<file path="src/rtl/fetch_unit.sv">
// Purpose : P7 MIPS fetch stage; owns the PC, drives IM address, holds the F/D pipeline registers.
// Latency : IM address is combinational from F_PC; the fetched word lands in the D regs 1 cycle later.
// Backpr. : stall freezes F_PC and every D reg; req_exc overrides stall, eret and branches wait it out.
//
// Ports:
//   clk, reset (sync, active-low)     clock and reset
//   stall, br_taken/br_target         hazard freeze and decode-side PC redirect
//   D_branch                          instruction in D is a branch/jump -> F word is a delay slot
//   req_exc, eret/epc                 CP0 exception entry and exception return
//   i_inst_addr / i_inst_rdata        instruction memory address out / combinational read data in
//   F_PC                              current fetch PC
//   D_ins, D_PC, D_exc_code, D_bd     F/D register contents consumed by decode
//
// Build option: define FETCH_ADEL_CHECK_EN to flag misaligned or out-of-IM fetches as AdEL
// (exception code 4, instruction word zeroed). Without it, every fetch is treated as legal.
module fetch_unit #(
  parameter logic [31:0] RESET_PC   = 32'h0000_3000,
  parameter logic [31:0] HANDLER_PC = 32'h0000_4180,
  parameter logic [31:0] IM_LO      = 32'h0000_3000,
  parameter logic [31:0] IM_HI      = 32'h0000_6FFC
) (
  input  logic        clk,
  input  logic        reset,
  input  logic        stall,
  input  logic        br_taken,
  input  logic [31:0] br_target,
  input  logic        D_branch,
  input  logic        req_exc,
  input  logic        eret,
  input  logic [31:0] epc,
  output logic [31:0] i_inst_addr,
  input  logic [31:0] i_inst_rdata,
  output logic [31:0] F_PC,
  output logic [31:0] D_ins,
  output logic [31:0] D_PC,
  output logic [4:0]  D_exc_code,
  output logic        D_bd
);

  localparam logic [4:0] EXC_NONE = 5'd0;
  localparam logic [4:0] EXC_ADEL = 5'd4;

  logic adel;

`ifdef FETCH_ADEL_CHECK_EN
  // Unsigned 32-bit bounds; a wrapped PC (e.g. 0 after FFFF_FFFC) falls below IM_LO.
  assign adel = (F_PC[1:0] != 2'b00) || (F_PC < IM_LO) || (F_PC > IM_HI);
`else
  // Bounds are only meaningful when the address check is built in.
  logic unused_im_bounds;
  assign unused_im_bounds = ^{IM_LO, IM_HI};
  assign adel             = 1'b0;
`endif

  assign i_inst_addr = F_PC;

  always_ff @(posedge clk) begin
    if (!reset) begin
      F_PC       <= RESET_PC;
      D_ins      <= 32'd0;
      D_PC       <= RESET_PC;
      D_exc_code <= EXC_NONE;
      D_bd       <= 1'b0;
    end else if (req_exc) begin
      // Exception entry flushes D even when the pipe is stalled.
      F_PC       <= HANDLER_PC;
      D_ins      <= 32'd0;
      D_PC       <= HANDLER_PC;
      D_exc_code <= EXC_NONE;
      D_bd       <= 1'b0;
    end else if (eret && !stall) begin
      // eret has no delay slot: the word currently fetched is dropped.
      F_PC       <= epc;
      D_ins      <= 32'd0;
      D_PC       <= epc;
      D_exc_code <= EXC_NONE;
      D_bd       <= 1'b0;
    end else if (!stall) begin
      // An AdEL fetch still advances; CP0 raises req_exc once it reaches a later stage.
      F_PC       <= br_taken ? br_target : F_PC + 32'd4;
      D_PC       <= F_PC;
      D_bd       <= D_branch;
      D_ins      <= adel ? 32'd0 : i_inst_rdata;
      D_exc_code <= adel ? EXC_ADEL : EXC_NONE;
    end
    // stall with no req_exc: every register holds, br_taken/eret are re-presented later.
  end

endmodule

</file>
<file path="config.mk">
export PLATFORM = ihp-sg13g2
export DESIGN_NAME = fetch_unit
export DESIGN_NICKNAME = d
export VERILOG_FILES = /design/src/rtl/fetch_unit.sv
export SDC_FILE = /design/constraint.sdc
export NUM_CORES = 1
export LEC_CHECK = 0
export BUFFER_PORTS_ARGS = -buffer_cell sg13g2_buf_4
export CAP_MARGIN = 10
export CORE_MARGIN = 35
export CORE_UTILIZATION = 40
export CTS_CLUSTER_DIAMETER = 40
export DETAILED_ROUTE_END_ITERATION = 10
export HOLD_SLACK_MARGIN = 0.03
export PLACE_DENSITY = 0.68
export SYNTH_ARGS = -nofsm -noshare
export SYNTH_HDL_FRONTEND = slang
export SYNTH_SLANG_ARGS = --single-unit
export TNS_END_PERCENT = 5
</file>
<file path="constraint.sdc">
create_clock -name clk -period 1.94 [get_ports clk]
set_input_delay 0.194 -clock clk [delete_from_list [all_inputs] [get_ports clk]]
set_output_delay 0.194 -clock clk [all_outputs]
set_load 0.005 [all_outputs]
</file>
==> flow_metrics.env <==
export IMPL_status="finished with violations"
export IMPL_violations="fanout limit"
export IMPL_place_ws_ps=443
export IMPL_clkPwrFrac=0.360
export IMPL_finalNonFillerCells=1044
export IMPL_htreeDepth=4
export IMPL_place_congestion=0.590
export IMPL_fp_dieH_um=230
export IMPL_p_total_mw=5.30
export IMPL_period_needed_ps=1520
export IMPL_clock_path_buffers=2
export IMPL_fin_ws_ps=422
export IMPL_wl_per_cell_um=31.1
export IMPL_drc=0
export IMPL_worstPathCellList="nand4_1 > buf_1 > nor3_2 > buf_1 > nand4_1 > xor2_1 > o21ai_1"
export IMPL_total_leakage_power_nw=711
export IMPL_finClkSkew_ps=11.0
export IMPL_seqPwrFrac=0.536
export IMPL_arrival_ps=1680
export IMPL_antenna_found_initial=0
export IMPL_drt_iter0_markers=338
export IMPL_grt_pass1_vias=5917
export IMPL_pwr_density_cell_mw_per_mm2=355
export IMPL_wl_um=32500
export IMPL_ioPinCount=237
export IMPL_final_nets=1134
export IMPL_cts_tree="done"
export IMPL_vias=5705
export IMPL_rows=41
export IMPL_postCtsSetupBuffers=0
export IMPL_p_int_mw=4.33
export IMPL_crit_fanout=8
export IMPL_first_pass_iters=4
export IMPL_grt_pass1_wl_um=45900
export IMPL_swShare=0.182
export IMPL_cpPeakStageDelay_ps=270
export IMPL_syn_inst=700
export IMPL_ir_worst_vdd_mv=9.07
export IMPL_path_clk_slew_ps=30
export IMPL_dp_cells=1011
export IMPL_worst_pin_slew_ps=358
export IMPL_clock_latency_ps=310
export IMPL_diodes=0
export IMPL_combinationalPowerShare=0.104
export IMPL_grt_max_degree=17
export IMPL_vias_per_cell=5.46
export IMPL_layout_drive_gt1_share=0.245
export IMPL_cts_inserted_buffers=17
export IMPL_start_util=0.413
export IMPL_yosys_register_bits=97
export IMPL_synth_warnings=1
export IMPL_path_class="reg2reg"
export IMPL_rsz0062_at_grt="false"
export IMPL_drv_fanout=1
export IMPL_slew_headroom=0.857
export IMPL_syn_area_mm2=0.0102
export IMPL_nFillCells=1382
export IMPL_grt_overflow=0
export IMPL_dieArea_mm2=0.0528
export IMPL_max_cap_viol_count=0
export IMPL_synth_main_ff_cell="dfrbpq_1"
export IMPL_hold_viol=0
export IMPL_root_buffer="buf_8"
export IMPL_setup_violations=0
export IMPL_fin_setup_tns_ps=0
export IMPL_clock_sinks=97
export IMPL_ant_nets=0
export IMPL_layout_core_utilization=0.604
export IMPL_portBuffers=231
export IMPL_crit_slowest_cell="dfrbpq_1"
export IMPL_end_kind="flop"
export IMPL_grt_usage=0.0807
export IMPL_critPathRequiredTime_ps=2100
export IMPL_rrSetupSlack_ps=420
export IMPL_avgSynthCellArea_um2=14.6
export IMPL_fin_crit_sh=0.782
export IMPL_core_mm2=0.0247
export IMPL_die_w_um=230
export IMPL_startpoint_type="flop"
export IMPL_fmax_mhz=659
export IMPL_yosysSeqAreaShare=0.466
export IMPL_tapcell_inserted=0
export IMPL_synthDistinctLibCells=30
export IMPL_area_delta_synth_final_pct=46.2
export IMPL_post_dp_hpwl_um=27500
export IMPL_hold_path_class="in2reg"
export IMPL_drv_slew=0
export IMPL_switching_power_uw=964
==> synthesized netlist by cell type (2+ instances only) <==
| master | instances | area share |
|---|---|---|
| nand2_1 | 67 | 0.048 |
| a221oi_1 | 19 | 0.027 |
| mux2_1 | 8 | 0.014 |
| a22oi_1 | 9 | 0.0096 |
| nor3_1 | 16 | 0.014 |
| buf_4 | 4 | 0.0057 |
| nand3_1 | 9 | 0.0080 |
| inv_1 | 25 | 0.013 |
| dfrbpq_1 | 97 | 0.47 |
| nand3b_1 | 2 | 0.0025 |
| and2_1 | 46 | 0.041 |
| and3_1 | 3 | 0.0037 |
| and4_1 | 6 | 0.0085 |
| xor2_1 | 7 | 0.010 |
| a21oi_1 | 94 | 0.084 |
| o21ai_1 | 78 | 0.069 |
| nand4_1 | 12 | 0.013 |
| nor2_1 | 74 | 0.053 |
| nor2b_1 | 4 | 0.0036 |
| buf_8 | 3 | 0.0069 |
| buf_1 | 80 | 0.057 |
| nor4_1 | 5 | 0.0053 |
| nand2b_1 | 7 | 0.0062 |
| xnor2_1 | 8 | 0.011 |
| buf_2 | 4 | 0.0036 |
| a21o_1 | 9 | 0.011 |
==> through the flow <==
step / hold WS (ps) / cell area (um^2)
2_1_floorplan: 275 / 10900
3_3_place_gp: 297 / 14100
3_5_place_dp: 297 / 14100
4_1_cts: 39.4 / 14900
5_1_grt: 36.0 / 14900
6_report: 69.1 / 14900
==> metal layers <==
metal,wire [um],vias to the layer above,track usage
Metal1,-,3022,-
Metal2,15900,2543,0.186
Metal3,15700,138,0.140
Metal4,889,2,0.000743
Metal5,4,-,0
==> registers in the layout, summed over array words and instances, names as in the netlist <==
| name | cells |
|---|---|
| D_PC | 32 |
| F_PC | 32 |
| D_ins | 32 |
| D_bd | 1 |
==> kinds of logic (layout without fill, tap and decap cells) <==
| family | Yosys count | after routing | synth area share |
|---|---|---|---|
| AOI/OAI and AO/OA | 209 | 209 | 0.201 |
| xor gates and xnor gates | 15 | 15 | 0.0213 |
| buffers and inverters | 116 | 360 | 0.0865 |
| DFF | 97 | 97 | 0.466 |
| muxes | 9 | 9 | 0.0162 |
| other | 2 | 102 | 0.00142 |
| and+or+nand+nor | 252 | 252 | 0.208 |
==> critical path: cells and delay by family, from the launching register on <==
kind,cells,cell delay [ps]
and+or+nand+nor,3,550
DFF,1,270
buffers and inverters,2,350
xor gates and xnor gates,1,130
AOI/OAI and AO/OA,1,80
==> final cells by class <==
cell class / instances / area (um^2) / area share
multi-input combinational: 485 / 4550 / 0.305
timing repair buffer: 303 / 3900 / 0.262
inverter: 25 / 136 / 0.00913
tie: 102 / 740 / 0.0496
clock inverter: 15 / 81.6 / 0.00548
sequential: 97 / 4750 / 0.319
clock buffer: 17 / 749 / 0.0503
==> power by group through the flow <==
stage               logic (mW)  clock network [mW]  registers, mW
floorplan                0.244                   0           2.85
global placement         0.548                   0           2.86
detailed placement       0.551                   0           2.86
CTS                      0.553                1.95           2.84
global route             0.609                2.02           2.85
finish                   0.552                1.91           2.84
==> layout by cell type, fill, tap and decap left out, drive strengths merged, types with 2 or more instances in the layout <==
cell type  netlist  routed
o21ai           78      78
mux2             9       9
a22oi            9       9
nor3            17      17
xnor2            8       8
nor4             5       5
and2            46      46
a221oi          19      19
nand2b           7       7
nor2b            4       4
nand3b           2       2
nor2            74      74
and3             3       3
a21o             9       9
buf             91     319
and4             6       6
inv             25      40
nand3            9       9
nand4           12      12
xor2             7       7
dfrbpq          97      97
tielo            1       5
tiehi            1      97
a21oi           94      94
nand2           67      67
==> path summary, 6_finish.rpt <==
check        cells after the start                    end                  start
min                              2  F_PC[12]$_SDFFE_PN1P_                req_exc
max                              7  F_PC[25]$_SDFFE_PP0P_   F_PC[3]$_SDFFE_PP0P_
max reg2reg                      7  F_PC[25]$_SDFFE_PP0P_   F_PC[3]$_SDFFE_PP0P_
min reg2reg                      2  D_PC[20]$_SDFFE_PP0P_  D_PC[20]$_SDFFE_PP0P_
==> repair_timing <==
action,4_1_cts,5_1_grt
endpoints found under the hold margin,0,1
gates resized for setup,0,0
setup endpoints to repair,0,0
hold buffers,0,1
Power figures use the tool's default switching activity.
